This run uses the IHP SG13G2 PDK with a modified .lib file. The gates' delay, capacitance and power values were changed, so the results differ from those of the original IHP SG13G2. The other PDK files (.lef, .gds, wire RC) are unchanged.

$ cat config.mk
export PLATFORM = ihp-sg13g2
export DESIGN_NAME = custom_apb_key_db
export DESIGN_NICKNAME = d
export VERILOG_FILES = /design/src/rtl/custom_apb_key_pkg.sv /design/src/rtl/key_debounce.sv /design/src/rtl/custom_apb_key_db.sv
export SDC_FILE = /design/constraint.sdc
export NUM_CORES = 1
export LEC_CHECK = 0
export ABC_AREA = 1
export CAP_MARGIN = 20
export CORE_MARGIN = 25
export CORE_UTILIZATION = 40
export CTS_BUF_LIST = sg13g2_buf_4 sg13g2_buf_8
export CTS_CLUSTER_SIZE = 5
export DETAILED_ROUTE_END_ITERATION = 6
export DONT_BUFFER_PORTS = 1
export GPL_ROUTABILITY_DRIVEN = 0
export LIB_FILES = /design/modified/sg13g2_stdcell_typ_1p20V_25C.lib
export SYNTH_ARGS = -nofsm -noshare
export SYNTH_HDL_FRONTEND = slang
export SYNTH_SLANG_ARGS = --single-unit
$ cat constraint.sdc
create_clock -name PCLK -period 2.25 [get_ports PCLK]
set_input_delay 0.45 -clock PCLK [delete_from_list [all_inputs] [get_ports PCLK]]
set_output_delay 0.45 -clock PCLK [all_outputs]
set_load 0.02 [all_outputs]
$ cat src/rtl/custom_apb_key_pkg.sv
// Shared register map and defaults for the APB key debouncer.
package custom_apb_key_pkg;

    localparam int unsigned OFF_DATA    = 'h00;
    localparam int unsigned OFF_RAW     = 'h04;
    localparam int unsigned OFF_DBCNT   = 'h08;
    localparam int unsigned OFF_INTEN   = 'h0C;
    localparam int unsigned OFF_INTSTAT = 'h10;
    localparam int unsigned OFF_ID      = 'h14;

    localparam int DB_RST_DEF = 1000;

    typedef enum logic [2:0] {
        REG_DATA,
        REG_RAW,
        REG_DBCNT,
        REG_INTEN,
        REG_INTSTAT,
        REG_ID,
        REG_NONE
    } reg_sel_e;

    // Word index is the APB address with the byte-lane bits dropped.
    function automatic reg_sel_e decode_reg(input logic [31:0] word_idx);
        if (word_idx == (OFF_DATA >> 2))         return REG_DATA;
        else if (word_idx == (OFF_RAW >> 2))     return REG_RAW;
        else if (word_idx == (OFF_DBCNT >> 2))   return REG_DBCNT;
        else if (word_idx == (OFF_INTEN >> 2))   return REG_INTEN;
        else if (word_idx == (OFF_INTSTAT >> 2)) return REG_INTSTAT;
        else if (word_idx == (OFF_ID >> 2))      return REG_ID;
        else                                     return REG_NONE;
    endfunction

endpackage

$ cat src/rtl/key_debounce.sv
// One key channel: 2-flop synchroniser, debounce counter and commit of the stable level.
module key_debounce
    import custom_apb_key_pkg::*;
#(
    parameter int DBW = 16
) (
    input  logic           clk,
    input  logic           rst_n,
    input  logic           raw_in,
    input  logic [DBW-1:0] dbcnt,
    output logic           raw,
    output logic           data,
    output logic           rise
);

    logic           sync1;
    logic [DBW-1:0] cnt;
    logic           differ;
    logic           commit;

    // ">=" lets a counter left above a freshly lowered threshold commit at once.
    assign differ = raw ^ data;
    assign commit = differ && (cnt >= dbcnt);
    assign rise   = commit && raw;

    always_ff @(posedge clk or negedge rst_n) begin
        if (!rst_n) begin
            sync1 <= 1'b0;
            raw   <= 1'b0;
            data  <= 1'b0;
            cnt   <= '0;
        end else begin
            sync1 <= raw_in;
            raw   <= sync1;
            if (!differ) begin
                cnt <= '0;
            end else if (commit) begin
                data <= raw;
                cnt  <= '0;
            end else begin
                cnt <= cnt + 1'b1;
            end
        end
    end

endmodule

$ cat src/rtl/custom_apb_key_db.sv
// APB-attached multi-key debouncer with press interrupt (zero-wait-state slave).
module custom_apb_key_db
    import custom_apb_key_pkg::*;
#(
    parameter int ADDRWIDTH = 12,
    parameter int NKEYS     = 4,
    parameter int DBW       = 16,
    parameter int DB_RST    = DB_RST_DEF,
    parameter int KEY_POL   = 1
) (
    input  logic                 PCLK,
    input  logic                 PRESETn,
    input  logic                 PSEL,
    input  logic [ADDRWIDTH-1:0] PADDR,
    input  logic                 PENABLE,
    input  logic                 PWRITE,
    input  logic [31:0]          PWDATA,
    input  logic [3:0]           ECOREVNUM,
    output logic [31:0]          PRDATA,
    output logic                 PREADY,
    output logic                 PSLVERR,
    input  logic [NKEYS-1:0]     keyIn,
    output logic                 KEYIRQ
);

    localparam logic [DBW-1:0] DBCNT_RST = DBW'(DB_RST);

    logic [NKEYS-1:0] key_act;
    logic [NKEYS-1:0] raw_vec;
    logic [NKEYS-1:0] data_vec;
    logic [NKEYS-1:0] rise_vec;
    logic [DBW-1:0]   dbcnt;
    logic [NKEYS-1:0] inten;
    logic [NKEYS-1:0] intstat;
    logic [NKEYS-1:0] clr_vec;
    logic [31:0]      word_idx;
    logic [31:0]      rd_val;
    reg_sel_e         sel;
    logic             rd_setup;
    logic             wr_en;
    logic             unused_bits;

    assign PREADY   = 1'b1;
    assign PSLVERR  = 1'b0;
    assign key_act  = (KEY_POL != 0) ? keyIn : ~keyIn;
    assign word_idx = 32'(PADDR[ADDRWIDTH-1:2]);
    assign sel      = decode_reg(word_idx);
    assign rd_setup = PSEL && !PWRITE && !PENABLE;
    assign wr_en    = PSEL && PENABLE && PWRITE;
    assign clr_vec  = (wr_en && (sel == REG_INTSTAT)) ? PWDATA[NKEYS-1:0] : '0;
    assign unused_bits = ^{PADDR[1:0], PWDATA};

    for (genvar i = 0; i < NKEYS; i++) begin : g_key
        key_debounce #(.DBW(DBW)) u_db (
            .clk    (PCLK),
            .rst_n  (PRESETn),
            .raw_in (key_act[i]),
            .dbcnt  (dbcnt),
            .raw    (raw_vec[i]),
            .data   (data_vec[i]),
            .rise   (rise_vec[i])
        );
    end

    always_comb begin
        rd_val = '0;
        case (sel)
            REG_DATA:    rd_val[NKEYS-1:0] = data_vec;
            REG_RAW:     rd_val[NKEYS-1:0] = raw_vec;
            REG_DBCNT:   rd_val[DBW-1:0]   = dbcnt;
            REG_INTEN:   rd_val[NKEYS-1:0] = inten;
            REG_INTSTAT: rd_val[NKEYS-1:0] = intstat;
            REG_ID:      rd_val[3:0]       = ECOREVNUM;
            default:     rd_val            = '0;
        endcase
    end

    // A press landing on the same edge as its W1C wins over the clear.
    always_ff @(posedge PCLK or negedge PRESETn) begin
        if (!PRESETn) begin
            PRDATA  <= '0;
            KEYIRQ  <= 1'b0;
            dbcnt   <= DBCNT_RST;
            inten   <= '0;
            intstat <= '0;
        end else begin
            if (rd_setup) PRDATA <= rd_val;
            if (wr_en && (sel == REG_DBCNT)) dbcnt <= PWDATA[DBW-1:0];
            if (wr_en && (sel == REG_INTEN)) inten <= PWDATA[NKEYS-1:0];
            intstat <= (intstat & ~clr_vec) | rise_vec;
            KEYIRQ  <= |(intstat & inten);
        end
    end

endmodule

$ cat ihp-sg13g2_excerpts/config.mk
# Excerpt of ihp-sg13g2/config.mk
# The design's config.mk overrides what is set with ?=.
export DONT_USE_CELLS += \
sg13g2_lgcp_1 \
sg13g2_sighold \
sg13g2_slgcp_1 \
sg13g2_dfrbp_2
export IO_PLACER_V ?= Metal2
export IO_PLACER_H ?= Metal3
export CORE_MARGIN ?= 17.5
export PLACE_DENSITY ?= 0.65
export MIN_ROUTING_LAYER    ?= Metal2
export MAX_ROUTING_LAYER    ?= Metal5
$ cat ihp-sg13g2_excerpts/tech.lef
# Excerpt of ihp-sg13g2/lef/sg13g2_tech.lef
LAYER Metal2
  TYPE ROUTING ;
  DIRECTION VERTICAL ;
  PITCH 0.48 ;
  WIDTH 0.20 ;
END Metal2
LAYER Metal3
  TYPE ROUTING ;
  DIRECTION HORIZONTAL ;
  PITCH 0.42 ;
  WIDTH 0.20 ;
END Metal3
LAYER Metal4
  TYPE ROUTING ;
  DIRECTION VERTICAL ;
  PITCH 0.48 ;
  WIDTH 0.20 ;
END Metal4
LAYER Metal5
  TYPE ROUTING ;
  DIRECTION HORIZONTAL ;
  PITCH 0.42 ;
  WIDTH 0.20 ;
END Metal5
# Excerpt of ihp-sg13g2/lef/sg13g2_stdcell.lef
SITE CoreSite
  CLASS CORE ;
  SIZE 0.48 BY 3.78 ;
END CoreSite
$ cat ihp-sg13g2_excerpts/setRC.tcl
# Excerpt of ihp-sg13g2/setRC.tcl
# kohm/um and pF/um, for estimates until the routed wires are extracted.
set_layer_rc -layer Metal2 -resistance 2.53519E-03 -capacitance 1.69121E-04
set_layer_rc -layer Metal3 -resistance 1.54329E-03 -capacitance 1.82832E-04
set_layer_rc -layer Metal4 -resistance 6.31424E-04 -capacitance 1.66454E-04
set_layer_rc -layer Metal5 -resistance 6.84051E-04 -capacitance 8.57431E-05
set_wire_rc -signal -resistance 2.07259E-03 -capacitance 1.73072E-04
set_wire_rc -clock -resistance 2.48603E-03 -capacitance 1.44812E-04
$ cat ihp-sg13g2_excerpts/modified/cells.lib
/* modified .lib: these are not the original PDK's values */
/* An excerpt, not the whole library; the values are the modified ones that the flow read. Cells:
   for some kinds of gate, the type with the most total area after synthesis (run 1). Some cells of
   the worst setup path after synthesis (run 1) are included. Some of that path's arcs have their
   delay table, with only the index points near the path's slews and loads. Of an arc's conditions,
   only those that set its delay on the path are kept. The other tables are samples, cut to their
   first index points. Other cells, attributes and tables are omitted. */
/* /design/modified/sg13g2_stdcell_typ_1p20V_25C.lib (modified) */
library (sg13g2_stdcell_typ_1p20V_25C) {
  delay_model : table_lookup;
  capacitive_load_unit (1,pf);
  leakage_power_unit : "1pW";
  time_unit : "1ns";
  voltage_unit : "1V";
  input_threshold_pct_fall : 50;
  input_threshold_pct_rise : 50;
  nom_voltage : 1.2;
  output_threshold_pct_fall : 50;
  output_threshold_pct_rise : 50;
  slew_lower_threshold_pct_fall : 20;
  slew_lower_threshold_pct_rise : 20;
  slew_upper_threshold_pct_fall : 80;
  slew_upper_threshold_pct_rise : 80;
  power_lut_template (POWER_7x7ds1) {
    variable_1 : input_transition_time;
    variable_2 : total_output_net_capacitance;
  }
  lu_table_template (TIMING_DELAY_7x7ds1) {
    variable_1 : input_net_transition;
    variable_2 : total_output_net_capacitance;
  }
  power_lut_template (passive_POWER_7x1ds1) {
    variable_1 : input_transition_time;
  }
  cell (sg13g2_a22oi_1) {
    area : 10.8486;
    cell_leakage_power : 72.2098;
    pin (Y) {
      direction : "output";
      function : "!((A1*A2)+(B1*B2))";
      max_capacitance : 0.3;
      timing () {
        related_pin : "A1";
        timing_sense : negative_unate;
        timing_type : combinational;
        cell_rise (TIMING_DELAY_7x7ds1) {
          index_1 ("0.0186, 0.0966, 0.174");
          index_2 ("0.001, 0.0234, 0.039");
          values ( \
            "0.085439, 0.293169, 0.435671", \
            "0.129604, 0.345792, 0.488884", \
            "0.155868, 0.389595, 0.533966" \
          );
        }
      }
    }
    pin (A1) {
      direction : "input";
      capacitance : 0.00297947;
    }
    pin (A2) {
      direction : "input";
      capacitance : 0.00297186;
    }
    pin (B1) {
      direction : "input";
      capacitance : 0.00291636;
    }
    pin (B2) {
      direction : "input";
      capacitance : 0.00289477;
    }
  }
  cell (sg13g2_and3_1) {
    area : 12.7008;
    cell_leakage_power : 55.7316;
    pin (X) {
      direction : "output";
      function : "(A*B*C)";
      max_capacitance : 0.3;
      timing () {
        related_pin : "A";
        timing_sense : positive_unate;
        timing_type : combinational;
        cell_rise (TIMING_DELAY_7x7ds1) {
          index_1 ("0.0186, 0.0966");
          index_2 ("0.001, 0.0234, 0.039");
          values ( \
            "0.157326, 0.289639, 0.366574", \
            "0.212975, 0.346181, 0.423621" \
          );
        }
      }
    }
    pin (A) {
      direction : "input";
      capacitance : 0.00202858;
    }
    pin (B) {
      direction : "input";
      capacitance : 0.00201153;
    }
    pin (C) {
      direction : "input";
      capacitance : 0.00201798;
    }
  }
  cell (sg13g2_buf_16) {
    area : 45.36;
    pin (X) {
      direction : "output";
      function : "A";
      max_capacitance : 4.8;
      timing () {
        related_pin : "A";
        timing_sense : positive_unate;
        timing_type : combinational;
        cell_fall (TIMING_DELAY_7x7ds1) {
          index_1 ("0.0186, 0.0966, 0.174");
          index_2 ("0.001, 0.3744");
          values ( \
            "0.10794, 0.221548", \
            "0.171268, 0.287088", \
            "0.213316, 0.332627" \
          );
        }
      }
    }
    pin (A) {
      direction : "input";
      capacitance : 0.0187549;
    }
  }
  cell (sg13g2_buf_4) {
    area : 14.5152;
    pin (X) {
      direction : "output";
      function : "A";
      max_capacitance : 1.2;
      timing () {
        related_pin : "A";
        timing_sense : positive_unate;
        timing_type : combinational;
        cell_fall (TIMING_DELAY_7x7ds1) {
          index_1 ("0.0186, 0.0966, 0.174");
          index_2 ("0.001, 0.0936");
          values ( \
            "0.10678, 0.216565", \
            "0.170735, 0.282244", \
            "0.212938, 0.328014" \
          );
        }
      }
    }
    pin (A) {
      direction : "input";
      capacitance : 0.00407237;
    }
  }
  cell (sg13g2_buf_8) {
    area : 23.5872;
    cell_leakage_power : 256.295;
    pin (X) {
      direction : "output";
      function : "A";
      max_capacitance : 2.4;
    }
    pin (A) {
      direction : "input";
      capacitance : 0.00942236;
    }
  }
  cell (sg13g2_dfrbpq_1) {
    area : 48.9888;
    cell_leakage_power : 183.786;
    pin (Q) {
      direction : "output";
      function : "IQ";
      max_capacitance : 0.3;
      timing () {
        related_pin : "CLK";
        timing_sense : non_unate;
        timing_type : rising_edge;
        cell_rise (TIMING_DELAY_7x7ds1) {
          index_1 ("0.0186, 0.0966, 0.174");
          index_2 ("0.001, 0.0234");
          values ( \
            "0.161001, 0.228203", \
            "0.199699, 0.267493", \
            "0.226139, 0.293807" \
          );
        }
      }
    }
    pin (CLK) {
      direction : "input";
      capacitance : 0.00229883;
      internal_power () {
        rise_power (passive_POWER_7x1ds1) {
          index_1 ("0.0186, 0.0966, 0.174");
          values ( \
            "0.0114887, 0.0110869, 0.0111144" \
          );
        }
      }
    }
    pin (D) {
      direction : "input";
      capacitance : 0.00117828;
    }
    pin (RESET_B) {
      direction : "input";
      capacitance : 0.00422193;
    }
    ff (IQ,IQN) {
      clear : "RESET_B'";
      clocked_on : "CLK";
      next_state : "D";
    }
  }
  cell (sg13g2_inv_1) {
    area : 5.4432;
    cell_leakage_power : 32.7617;
    pin (Y) {
      direction : "output";
      function : "!(A)";
      max_capacitance : 0.3;
      timing () {
        related_pin : "A";
        timing_sense : negative_unate;
        timing_type : combinational;
        cell_rise (TIMING_DELAY_7x7ds1) {
          index_1 ("0.0186, 0.0966, 0.174");
          index_2 ("0.001, 0.0234");
          values ( \
            "0.0357826, 0.147721", \
            "0.0693101, 0.221639", \
            "0.0860592, 0.280192" \
          );
        }
      }
    }
    pin (A) {
      direction : "input";
      capacitance : 0.00226529;
    }
  }
  cell (sg13g2_mux2_1) {
    area : 18.144;
    cell_leakage_power : 174.901;
    pin (X) {
      direction : "output";
      function : "(!S*A0)+(S*A1)";
      max_capacitance : 0.3;
      timing () {
        related_pin : "S";
        timing_sense : negative_unate;
        timing_type : combinational;
        when : "(A0 * !A1)";
        cell_rise (TIMING_DELAY_7x7ds1) {
          index_1 ("0.0186, 0.0966");
          index_2 ("0.001, 0.0234");
          values ( \
            "0.173343, 0.277206", \
            "0.223295, 0.327313" \
          );
        }
      }
    }
    pin (A0) {
      direction : "input";
      capacitance : 0.00308641;
    }
    pin (A1) {
      direction : "input";
      capacitance : 0.00320192;
    }
    pin (S) {
      direction : "input";
      capacitance : 0.00560584;
    }
  }
  cell (sg13g2_nand2_1) {
    area : 7.2576;
    cell_leakage_power : 47.9349;
    pin (Y) {
      direction : "output";
      function : "!(A*B)";
      max_capacitance : 0.3;
    }
    pin (A) {
      direction : "input";
      capacitance : 0.00274163;
    }
    pin (B) {
      direction : "input";
      capacitance : 0.00282921;
    }
  }
  cell (sg13g2_nand2_2) {
    area : 10.8864;
    pin (Y) {
      direction : "output";
      function : "!(A*B)";
      max_capacitance : 0.6;
      timing () {
        related_pin : "A";
        timing_sense : negative_unate;
        timing_type : combinational;
        cell_fall (TIMING_DELAY_7x7ds1) {
          index_1 ("0.0186, 0.0966");
          index_2 ("0.001, 0.0468");
          values ( \
            "0.0346988, 0.160609", \
            "0.0608302, 0.212356" \
          );
        }
      }
    }
    pin (A) {
      direction : "input";
      capacitance : 0.00531204;
    }
    pin (B) {
      direction : "input";
      capacitance : 0.00542747;
    }
  }
  cell (sg13g2_nand3_1) {
    area : 9.072;
    pin (Y) {
      direction : "output";
      function : "!(A*B*C)";
      max_capacitance : 0.3;
      timing () {
        related_pin : "A";
        timing_sense : negative_unate;
        timing_type : combinational;
        cell_fall (TIMING_DELAY_7x7ds1) {
          index_1 ("0.0186, 0.0966");
          index_2 ("0.001, 0.0234");
          values ( \
            "0.054912, 0.225304", \
            "0.0867757, 0.271351" \
          );
        }
      }
    }
    pin (A) {
      direction : "input";
      capacitance : 0.00273578;
    }
    pin (B) {
      direction : "input";
      capacitance : 0.00285902;
    }
    pin (C) {
      direction : "input";
      capacitance : 0.00283021;
    }
  }
  cell (sg13g2_nand3b_1) {
    area : 12.7008;
    pin (Y) {
      direction : "output";
      function : "!(!A_N*B*C)";
      max_capacitance : 0.3;
      timing () {
        related_pin : "A_N";
        timing_sense : positive_unate;
        timing_type : combinational;
        cell_fall (TIMING_DELAY_7x7ds1) {
          index_1 ("0.0966, 0.174, 0.3294");
          index_2 ("0.001, 0.0234");
          values ( \
            "0.134636, 0.307046", \
            "0.158915, 0.331417", \
            "0.193801, 0.366096" \
          );
        }
      }
    }
    pin (A_N) {
      direction : "input";
      capacitance : 0.00211143;
    }
    pin (B) {
      direction : "input";
      capacitance : 0.00282444;
    }
    pin (C) {
      direction : "input";
      capacitance : 0.00284035;
    }
  }
  cell (sg13g2_nor2_1) {
    area : 7.2576;
    cell_leakage_power : 36.4863;
    pin (Y) {
      direction : "output";
      function : "!(A+B)";
      max_capacitance : 0.3;
      internal_power () {
        related_pin : "B";
        rise_power (POWER_7x7ds1) {
          index_1 ("0.0186, 0.0966, 0.174");
          index_2 ("0.001, 0.0234");
          values ( \
            "0.00279114, 0.00331319", \
            "0.0026869, 0.0029967", \
            "0.00287945, 0.00296906" \
          );
        }
      }
    }
    pin (A) {
      direction : "input";
      capacitance : 0.00246295;
    }
    pin (B) {
      direction : "input";
      capacitance : 0.00236444;
    }
  }
  cell (sg13g2_nor2_2) {
    area : 10.8864;
    pin (Y) {
      direction : "output";
      function : "!(A+B)";
      max_capacitance : 0.3;
      timing () {
        related_pin : "B";
        timing_sense : negative_unate;
        timing_type : combinational;
        cell_rise (TIMING_DELAY_7x7ds1) {
          index_1 ("0.0186, 0.0966");
          index_2 ("0.001, 0.0234");
          values ( \
            "0.0335458, 0.107263", \
            "0.0557117, 0.143901" \
          );
        }
      }
    }
    pin (A) {
      direction : "input";
      capacitance : 0.00470069;
    }
    pin (B) {
      direction : "input";
      capacitance : 0.0045395;
    }
  }
  cell (sg13g2_o21ai_1) {
    area : 9.072;
    cell_leakage_power : 69.652;
    pin (Y) {
      direction : "output";
      function : "!((A1+A2)*B1)";
      max_capacitance : 0.3;
      timing () {
        related_pin : "A1";
        timing_sense : negative_unate;
        timing_type : combinational;
        cell_rise (TIMING_DELAY_7x7ds1) {
          index_1 ("0.0186, 0.0966");
          index_2 ("0.001, 0.0234, 0.039");
          values ( \
            "0.10561, 0.353331, 0.522955", \
            "0.15065, 0.404531, 0.574602" \
          );
        }
      }
    }
    pin (A1) {
      direction : "input";
      capacitance : 0.00380985;
    }
    pin (A2) {
      direction : "input";
      capacitance : 0.00377488;
    }
    pin (B1) {
      direction : "input";
      capacitance : 0.00362688;
    }
  }
  cell (sg13g2_or2_1) {
    area : 9.072;
    cell_leakage_power : 58.5964;
    pin (X) {
      direction : "output";
      function : "(A+B)";
      max_capacitance : 0.3;
      timing () {
        related_pin : "A";
        timing_sense : positive_unate;
        timing_type : combinational;
        cell_rise (TIMING_DELAY_7x7ds1) {
          index_1 ("0.0186, 0.0966");
          index_2 ("0.001, 0.0234");
          values ( \
            "0.0873684, 0.189629", \
            "0.144972, 0.248043" \
          );
        }
      }
    }
    pin (A) {
      direction : "input";
      capacitance : 0.00182687;
    }
    pin (B) {
      direction : "input";
      capacitance : 0.00169987;
    }
  }
  cell (sg13g2_tiehi) {
    area : 7.2576;
    cell_leakage_power : 20.3231;
    pin (L_HI) {
      direction : "output";
      function : "1";
    }
  }
  cell (sg13g2_xnor2_1) {
    area : 14.5152;
    cell_leakage_power : 136.337;
    pin (Y) {
      direction : "output";
      function : "!(A^B)";
      max_capacitance : 0.3;
      timing () {
        related_pin : "A";
        timing_sense : non_unate;
        timing_type : combinational;
        cell_rise (TIMING_DELAY_7x7ds1) {
          index_1 ("0.0186, 0.0966");
          index_2 ("0.001, 0.0234");
          values ( \
            "0.056028, 0.192007", \
            "0.0843959, 0.22514" \
          );
        }
      }
      internal_power () {
        related_pin : "B";
        rise_power (POWER_7x7ds1) {
          index_1 ("0.0186, 0.0966");
          index_2 ("0.001, 0.0234, 0.039");
          values ( \
            "0.00986378, 0.00982278, 0.009599", \
            "0.00944566, 0.00964115, 0.00959364" \
          );
        }
      }
    }
    pin (A) {
      direction : "input";
      capacitance : 0.004385;
    }
    pin (B) {
      direction : "input";
      capacitance : 0.00396888;
    }
  }
}
(results with the modified .lib)
==> The excerpt's cells in the synthesized netlist (run 1) <==
{ "synth_cells_by_type": {"columns": ["lib_cell", "count", "area_um2"], "rows": [
  ["dfrbpq_1", 117, 5731.7],
  ["nor2_1", 155, 1124.9],
  ["xnor2_1", 57, 827.4],
  ["nand2_1", 83, 602.4],
  ["inv_1", 71, 386.5],
  ["o21ai_1", 42, 381.0],
  ["nor2_2", 27, 293.9],
  ["a22oi_1", 25, 271.2],
  ["buf_8", 11, 259.5],
  ["nand2_2", 21, 228.6],
  ["mux2_1", 7, 127.0],
  ["nand3_1", 14, 127.0],
  ["buf_16", 1, 45.4],
  ["buf_4", 2, 29.0],
  ["nand3b_1", 2, 25.4],
  ["and3_1", 1, 12.7],
  ["or2_1", 1, 9.1],
  ["tiehi", 1, 7.3],
  ["other types (16)", 157, 1542.2],
  ["total", 795, 12032.2]
]} }

==> Slew, load and delay along the worst setup path after synthesis (run 1) <==
Ideal clock, no wire load.
{ "synth_launch": {"path_type": "input to register", "port_arrival_ns": 0.4500} }
{ "synth_arcs": {"columns": ["lib_cell", "pins", "edge_in_out", "input_transition_ns", "load_cap_pF", "cell_delay_ns", "t_out_ns"], "rows": [
  ["nor3_2", "A to Y", "fall to rise", 0.0000, 0.0054, 0.0901, 0.5401],
  ["nand2_2", "A to Y", "rise to fall", 0.0748, 0.0113, 0.0860, 0.6261],
  ["nor2_2", "B to Y", "fall to rise", 0.0685, 0.0111, 0.0851, 0.7112],
  ["nand3_1", "A to Y", "rise to fall", 0.0766, 0.0087, 0.1411, 0.8524],
  ["nand3b_1", "A_N to Y", "fall to fall", 0.1285, 0.0039, 0.1670, 1.0193],
  ["buf_4", "A to X", "fall to fall", 0.0819, 0.0555, 0.2241, 1.2434],
  ["buf_16", "A to X", "fall to fall", 0.0979, 0.0327, 0.1818, 1.4252],
  ["mux2_1", "S to X", "fall to rise", 0.0423, 0.0012, 0.1893, 1.6146]
]} }
{ "synth_path_end": {"arrival_time_ns": 1.6146, "t_required_ns": 2.1243, "path_slack_ns": 0.5097} }

(results with the modified .lib)
==> results of run 1 <==
-- logic make-up after synthesis --
family | synth area share
simple gates | 0.279
buf+inv | 0.0872
flops | 0.476
compound gates | 0.0702
xor+xnor | 0.0760
mux | 0.0106
other cells | 0.00121
-- registers in the layout, indices dropped and copies added, names as in the netlist, 4 cells and up --
| name | flops |
|---|---|
| dbcnt | 16 |
| PRDATA | 16 |
| g_key.u_db.cnt | 64 |
| g_key.u_db.sync1 | 4 |
| g_key.u_db.raw | 4 |
| inten | 4 |
| intstat | 4 |
| g_key.u_db.data | 4 |
-- cell type report --
type | count | area (um^2) | share of cell area
multi-input cells | 549 | 5240 | 0.392
repair buffers | 41 | 504 | 0.0378
clock inverters | 11 | 59.9 | 0.00448
flip-flops and latches | 117 | 5730 | 0.429
clock buffers | 49 | 1160 | 0.0865
tie cells | 18 | 131 | 0.00978
inverters | 89 | 535 | 0.0401
-- what timing repair did --
action,4_1_cts,5_1_grt
hold buffers,10,7
setup endpoints to repair,0,0
hold endpoints to repair,10,12
resized for setup,0,0
-- stage by stage --
step / utilization / std cells / hold slack, ns
final: 0.454 / 874 / -0.00421
after global routing: 0.454 / 874 / 0.00241
after CTS: 0.450 / 867 / 0.00170
after detailed placement: 0.404 / 797 / 0.189
after global placement: 0.404 / 797 / 0.191
after floorplan: - / 811 / 0.188
-- cells in the final DEF, fill, tap and decap left out, types with 2 or more instances in the layout --
cell type and instances:
a21oi_1 18, a221oi_1 2, a22oi_1 25, buf_1 12, buf_2 8, buf_4 3
buf_8 50, dfrbpq_1 117, dlygate4sd3_1 17, inv_1 82, inv_2 13, inv_4 5
mux2_1 7, nand2_1 83, nand2_2 21, nand2b_1 3, nand3_1 14, nand3b_1 2
nor2_1 155, nor2_2 27, nor2b_1 41, nor2b_2 7, nor3_1 22, nor3_2 10
nor4_1 2, nor4_2 2, o21ai_1 42, tielo 17, xnor2_1 57, xor2_1 6
-- power by group through the flow --
stage	Combinational [mW]	Clock, mW	Sequential, mW
final	0.118	2.47	2.98
after global routing	0.132	2.63	2.98
after CTS	0.108	2.51	2.98
after global placement	0.0927	0	3.02
after detailed placement	0.0947	0	3.02
after floorplan	0.0875	0	3.01
-- worst paths after layout --
kind,start,endpoint,slack [ns],depth (start not counted)
min in group PCLK,PWDATA[4],dbcnt[4],0.05,1
setup / recovery,dbcnt[3],g_key[3].u_db.cnt[15],0.26,17
hold reg to reg,g_key[0].u_db.sync1,g_key[0].u_db.raw,0.20,0
hold / removal,PRESETn,dbcnt[15],-0.004,0
max in group asynchronous,PRESETn,PRDATA[4],1.38,1
setup reg to reg,dbcnt[3],g_key[3].u_db.cnt[15],0.26,17
-- worst register-to-register path: stages (launching register included) --
cell and delay, ns:
dfrbpq_1 0.20, buf_2 0.23, nor2_2 0.10, inv_2 0.06, nand2_1 0.04, nand3_1 0.08
nor2_1 0.07, nor2_1 0.04, nor2_1 0.06, nor2b_1 0.05, nor2b_2 0.07, nor2b_1 0.05
nor2b_2 0.07, nor2b_2 0.06, nor2_2 0.09, nand2_2 0.26, buf_4 0.28, nor2_1 0.07
-- routing by layer --
metal   GRT usage  vias to the layer above  share of wire
Metal5          0                        -              0
Metal4          0                        0          0.015
Metal3     0.0951                       55           0.46
Metal2      0.135                     2096           0.53
Metal1          -                     2714              -
==> flow_summary.ini, run 1 <==
[setup_path]
cpMostUsedCell = nor2_1
critPathMaxFanout = 8
path_delay_family = simple AND/OR/NAND/NOR gates
path_cells = buf_2 > nor2_2 > inv_2 > nand2_1 > nand3_1 > nor2_1 > nor2_1 > nor2_1 > nor2b_1 > nor2b_2 > nor2b_1 > nor2b_2 > nor2b_2 > nor2_2 > nand2_2 > buf_4 > nor2_1
cp-start-kind = register
worstSetupEndpointType = register
cp_data_required_time_ns = 2.71
path_buf_inv = 3
critPathArrivalTime_ns = 2.45
slowest_stage = buf_4
path_class = reg2reg
slowest_delay_ns = 0.28

[logic_synthesis]
ys_top_cells_by_count = nor2_1 (155), dfrbpq_1 (117), nand2_1 (83)
synth.largest_area_cell = dfrbpq_1
ys_seq_elements = 117
synthFlopType = dfrbpq_1
synth_seq_area_share = 0.476
synth.top_cell.area_share = 0.476
netlist_instances = 795
ys_types = 34
ys_top_cells_by_area = dfrbpq_1 (48%), nor2_1 (9.3%), xnor2_1 (6.9%), nand2_1 (5.0%), inv_1 (3.2%)
postSynthAreaPerCell_um2 = 15.1
ys_warn_count = 1
synth.most_common_cell = nor2_1
syn_area_mm2 = 0.0120

[detailed_routing]
dr.first_iter.drc_count = 192
ant_nets = 0
drc = 0
vias = 4865
wl_per_cell_um = 23.9
dr.pass1.iters = 4
wl_metal2_um = 11000
drt_wl_total_um = 20900
route.metal4.wl_um = 310
dr_wl_metal3_um = 9580
vias_per_cell = 5.57

[timing]
setup_tns_ns = 0
layout_min_cycle_time_ns = 1.99
fin_hold_ws_ns = -0.00421
drv_fanout = 1
slew_headroom = 0.834
setup_viol = 0
max_slew.worst_pin.slew_ns = 0.415
period_share = 0.884
max_freq_mhz = 503
rsz0062_at_grt = no
maxSlewViolCount = 0
final.setup.worst_slack_ns = 0.262
fin_worst_skew_ns = 0.00922
hold_viol = 2

[pwr]
pwr-share-clk = 0.444
p_switching_mw = 0.809
power_frac_comb = 0.021
p_per_area_mw_per_mm2 = 417
p_int_mw = 4.76
leakage_nw = 389
swShare = 0.145
ir_worst_vdd_mv = 4.68
power_mw = 5.57
seqPwrFrac = 0.535

[global_route]
grt_pass1_vias = 4999
grt_pass1_wl_um = 33000
track_usage = 0.0566
antenna_found_initial = 0
grt_max_degree = 118
overflow = 0

[cts]
clkTransAtPathRegs_ns = 0.04
tritoncts = done
clock_latency_ns = 0.59
cts_root_buf = buf_8
clock_path_buffers = 3
numCtsBuffers = 49
cts_setup_buffers = 0
cts_sinks = 117
cts_max_level = 5

[place]
port_buffers = 0
postPlaceCellArea_mm2 = 0.0119
dpl_worst_slack_ns = 0.199
dp_hpwl_um = 15400

[status]
status = complete, but fails checks
violations = hold timing, fanout limit

[floorplanning]
ioPinCount = 92
die_area_mm2 = 0.0499
tap-cell-count = 0
die_h_um = 223
coreArea_mm2 = 0.0294
start_util = 0.409
die_w_um = 223
num_rows = 45

[final_layout]
nNetsFinal = 922
fin_area_mm2 = 0.0134
fillers = 1758
drive_above_1_share = 0.167
area_growth_pct = 11.0
antenna_cells = 0

[job]
maxCapViolations = 0

[worst_hold_path]
min-delay-path-class = in2async
No activity file was read; power rests on OpenSTA's default activity.
==> inputs of run 2 (changes only) <==
CAP_MARGIN = not set   (was 20)
CORE_ASPECT_RATIO = 1.4   (was not set)
clock period = 1.7 ns   (was 2.25 ns; I/O delays follow)
(results with the modified .lib)
==> run 2 against run 1 <==
- the flow finishes with violations (hold timing, fanout limit, setup timing)
- wire length is 5.8% higher
- cell count is 7.9% higher
- die area rose by 0.49%
- sequential cell count unchanged
- sequential power rose by 33%
- worst hold slack lost 0.13 ns
- combinational power increased by 59%
- clock skew grew 0.0038 ns
- register-to-register slack worse by 0.29 ns
- count of clock-buffer cells in the layout is the same
- maximum frequency grew 15%
- critical path type unchanged
==> flow_summary.ini, run 2 (synthesis results as in run 1) <==
[final_layout]
fin_area_mm2 = 0.0144
nNetsFinal = 991
reg_top3 = g_key.u_db.cnt (64), PRDATA (16), dbcnt (16)
area_growth_pct = 19.4
final_common_cell = nor2_1
antenna_cells = 0
drive_above_1_share = 0.240
top_register = g_key.u_db.cnt
largest_reg_flops = 64
layout_common_cells = nor2_1 (115), dfrbpq_1 (103), nand2_1 (81), inv_1 (79), buf_1 (69)

[job]
maxCapViolations = 0

[pwr]
p_int_mw = 6.33
power_mw = 7.43
leakage_nw = 369
power_frac_comb = 0.025
p_per_area_mw_per_mm2 = 517
pwr-share-clk = 0.443
ir_worst_vdd_mv = 6.89
swShare = 0.148
p_switching_mw = 1.10
seqPwrFrac = 0.532

[floorplanning]
ioPinCount = 92
die_w_um = 197
start_util = 0.412
coreArea_mm2 = 0.0292
die_h_um = 255
tap-cell-count = 0
die_area_mm2 = 0.0502
num_rows = 53

[timing]
setup_viol = 11
hold_viol = 117
max_slew.worst_pin.slew_ns = 0.281
fin_hold_ws_ns = -0.131
period_share = 1.02
final.setup.worst_slack_ns = -0.0301
slew_headroom = 0.888
rsz0062_at_grt = yes
layout_min_cycle_time_ns = 1.73
drv_fanout = 1
fin_worst_skew_ns = 0.0131
maxSlewViolCount = 0
max_freq_mhz = 578
setup_tns_ns = -0.226

[global_route]
overflow = 0
grt_pass1_vias = 5261
track_usage = 0.0590
antenna_found_initial = 0
grt_max_degree = 118
grt_pass1_wl_um = 34000

[setup_path]
ff2ff_setup_slack_ns = -0.03
r2r-start = dbcnt[3]
cp_data_required_time_ns = 2.16
slowest_delay_ns = 0.23
worstSetupEndpointType = register
crit_start = dbcnt[3]
path_class = reg2reg
path_cells = buf_16 > nor2_2 > inv_2 > nand2_2 > nand3_1 > nor2_2 > nor2_2 > nor2_2 > nor2b_2 > nor2b_2 > nor2b_2 > nor2b_2 > nor2b_2 > nor2_2 > nand2_2 > buf_8 > nor2_1
critPathMaxFanout = 8
slowest_stage = buf_8
cp-start-kind = register
critPathArrivalTime_ns = 2.19

[detailed_routing]
drc = 0
wl_metal2_um = 12500
dr.first_iter.drc_count = 242
ant_nets = 0
dr_wl_metal3_um = 9040
route.metal4.wl_um = 583
wl_per_cell_um = 23.4
vias = 5179
vias_per_cell = 5.49
dr.pass1.iters = 5
drt_wl_total_um = 22100

[place]
dp_hpwl_um = 16000
port_buffers = 0
postPlaceCellArea_mm2 = 0.0123

[cts]
clock_path_buffers = 3
clock_latency_ns = 0.59
ctsHoldBuffers = 20
clkTransAtPathRegs_ns = 0.04
cts_root_buf = buf_8
numCtsBuffers = 49
cts_max_level = 5
tritoncts = done
cts_sinks = 117

[worst_hold_path]
min-delay-path-class = in2async

[status]
violations = hold timing, fanout limit, setup timing
status = complete, but fails checks
run 2: final cells by class:
class	count	area [um^2]
Tie cell	18	131
Clock buffer	49	1160
Timing Repair Buffer	110	1250
Clock inverter	11	59.9
Multi-Input combinational cell	549	5450
Inverter	89	562
Sequential cell	117	5760
Fill cell	1713	14900
run 2: worst paths after layout:
| kind | end | cells after the start |
|---|---|---|
| min reg2reg | g_key[1].u_db.raw | 0 |
| max reg2reg | g_key[3].u_db.cnt[1] | 17 |
| min | g_key[2].u_db.cnt[0] | 0 |
| max in group asynchronous | g_key[2].u_db.raw | 0 |
| min in group PCLK | inten[3] | 2 |
| max | g_key[3].u_db.cnt[1] | 17 |
run 2: layer usage:
layer   vias to the layer above  GRT usage  share of wire
Metal1                     2859          -              -
Metal4                        0   0.000614          0.026
Metal3                       78     0.0858           0.41
Metal2                     2242      0.158           0.56
Metal5                        -          0              0
run 2: through the flow:
step,setup WS [ns],util,cells
after global placement,-0.198,0.422,847
final,-0.0301,0.491,943
after floorplan,0.0697,-,811
after detailed placement,-0.189,0.422,847
after CTS,-0.0572,0.480,931
after global routing,-0.193,0.491,943
run 2: power by group through the flow:
stage | registers (mW) | clock network, mW | logic, mW
floorplan | 3.99 | 0 | 0.116
global placement | 3.99 | 0 | 0.133
detailed placement | 3.99 | 0 | 0.134
CTS | 3.94 | 3.32 | 0.177
global route | 3.95 | 3.48 | 0.206
finish | 3.95 | 3.29 | 0.188
run 2: critical path: cells and delay by family, from the launching register on:
| kind | cells | cell delay (ns) |
|---|---|---|
| AND/OR/NAND/NOR | 14 | 0.97 |
| buffers and inverters | 3 | 0.44 |
| flip-flops | 1 | 0.21 |
run 2: timing repair:
item                                    CTS  global route
cloned                                    0             0
resized for setup                        34            53
hold endpoints to repair                 97            34
setup buffers                             4            12
endpoints found under the setup margin   56            71
pin swaps                                 7            19
==> inputs of run 3 (changes only) <==
clock period = 1.39 ns   (was 1.7 ns; I/O delays follow)
(results with the modified .lib)
==> run 3 against run 2 <==
- the flow still finishes with violations (hold timing, fanout limit, setup timing)
- design area increased by 7.6%
- non-clock buffer count increased by 115
- total power increased by 23%
- critical endpoint unchanged
==> flow_summary.ini, run 3 (synthesis results as in run 1) <==
[timing]
fin_worst_skew_ns = 0.00983
layout_min_cycle_time_ns = 1.76
final.setup.worst_slack_ns = -0.370
drv_fanout = 1
max_slew.worst_pin.slew_ns = 0.324
max_freq_mhz = 568
slew_headroom = 0.871
rsz0062_at_grt = yes
period_share = 1.27
setup_viol = 72
maxSlewViolCount = 0
fin_hold_ws_ns = -0.176
hold_viol = 117

[detailed_routing]
vias = 5705
dr.pass1.iters = 4
vias_per_cell = 5.39
wl_per_cell_um = 22.9
dr.first_iter.drc_count = 237
drc = 0
ant_nets = 0
drt_wl_total_um = 24200

[setup_path]
worstRegToRegCells = 16
worstSetupEndpointType = register
critPathArrivalTime_ns = 2.22
cp-start-kind = register
critPathMaxFanout = 8
cp_data_required_time_ns = 1.85
path_class = reg2reg

[status]
status = complete, but fails checks
violations = hold timing, fanout limit, setup timing

[final_layout]
final_common_cell = buf_1
top_register = g_key.u_db.cnt
nNetsFinal = 1106
antenna_cells = 0
reg_top3 = g_key.u_db.cnt (64), PRDATA (16), dbcnt (16)
drive_above_1_share = 0.253
finalNonFillerCells = 1058
area_growth_pct = 28.5
layout_common_cells = buf_1 (163), dfrbpq_1 (99), nor2_1 (98), nor2_2 (84), inv_1 (78)
largest_reg_flops = 64

[global_route]
grt_max_degree = 118
grt_pass1_vias = 5738
track_usage = 0.0650
grt_pass1_wl_um = 37600
overflow = 0
antenna_found_initial = 0

[pwr]
ir_worst_vdd_mv = 9.14
power_mw = 9.12
leakage_nw = 350
seqPwrFrac = 0.530
swShare = 0.148
pwr-share-clk = 0.440
p_per_area_mw_per_mm2 = 590
power_frac_comb = 0.030
p_int_mw = 7.78
p_switching_mw = 1.35

[cts]
cts_sinks = 117
ctsHoldBuffers = 24
clock_path_buffers = 3
clock_latency_ns = 0.58
clkTransAtPathRegs_ns = 0.04
cts_max_level = 5
tritoncts = done
cts_root_buf = buf_8
numCtsBuffers = 49

[floorplanning]
num_rows = 53
coreArea_mm2 = 0.0292
die_h_um = 255
die_w_um = 197
start_util = 0.412
tap-cell-count = 0
die_area_mm2 = 0.0502
ioPinCount = 92

[place]
dp.cells = 949
dp_hpwl_um = 18000
port_buffers = 0
dpl_worst_slack_ns = -0.349

[worst_hold_path]
min-delay-path-class = in2async

[job]
maxCapViolations = 0
## run 3: cell types whose count changed in the layout (fill, tap and decap cells not counted), moves of 5 or more
| cell | previous run | this run |
|---|---|---|
| nor2_1 | 115 | 98 |
| buf_8 | 59 | 69 |
| nor2_2 | 67 | 84 |
| buf_1 | 69 | 163 |
| nand2_1 | 81 | 76 |
| nand2_2 | 23 | 28 |
| buf_2 | 6 | 11 |
## run 3: critical path, cell delays in order (launching register included)
cell	delay, ns
dfrbpq_2	0.23
nor2_2	0.09
inv_2	0.06
nand2_2	0.04
nand3_1	0.10
nor2_2	0.08
nor2_2	0.04
nor2_2	0.06
nor2b_2	0.04
nor2b_2	0.09
nor2b_1	0.07
nor2b_2	0.07
nor2b_2	0.05
nor2_2	0.09
nand2_2	0.19
buf_8	0.26
nor2_2	0.07
## run 3: final timing paths
check	slack, ns	start	to
max in group asynchronous	1.51	PRESETn	g_key[3].u_db.raw
worst min-delay path	-0.18	PRESETn	g_key[3].u_db.cnt[5]
worst max-delay path	-0.37	dbcnt[3]	g_key[3].u_db.cnt[1]
worst max register to register	-0.37	dbcnt[3]	g_key[3].u_db.cnt[1]
min in group PCLK	0.07	PADDR[2]	inten[2]
worst min register to register	0.20	g_key[0].u_db.sync1	g_key[0].u_db.raw
## run 3: power groups by stage
stage	registers (mW)	clock network (mW)	logic (mW)
after floorplan	4.88	0	0.145
after global placement	4.89	0	0.193
after detailed placement	4.89	0	0.195
after CTS	4.83	4.04	0.266
after global routing	4.83	4.22	0.300
final	4.83	4.01	0.276
## run 3: final cells by class
| cell class | instances | area, um^2 |
|---|---|---|
| multi-input combinational | 549 | 5530 |
| clock inverter | 11 | 59.9 |
| tie | 18 | 131 |
| inverter | 89 | 575 |
| timing repair buffer | 225 | 2250 |
| sequential | 117 | 5760 |
| fill | 1672 | 13800 |
| clock buffer | 49 | 1160 |
## run 3: through the flow
step	setup TNS, ns	util	instance area, um^2
finish	-20.08	0.529	15500
global route	-31.75	0.529	15500
CTS	-17.55	0.524	15300
detailed placement	-27.55	0.455	13300
global placement	-25.32	0.455	13300
floorplan	-3.94	-	12300
## run 3: metal layers
metal / vias up / track usage / wire length (um)
Metal2: 2516 / 0.176 / 13800
Metal5: - / 0 / 0
Metal1: 3097 / - / -
Metal4: 0 / 0 / 711
Metal3: 92 / 0.0930 / 9680
## run 3: repair_timing
action | in CTS | in global routing
setup buffers | 19 | 7
resized for setup | 64 | 24
endpoints found under the hold margin | 129 | 84
pin swaps | 15 | 11
setup endpoints to repair | 72 | 72
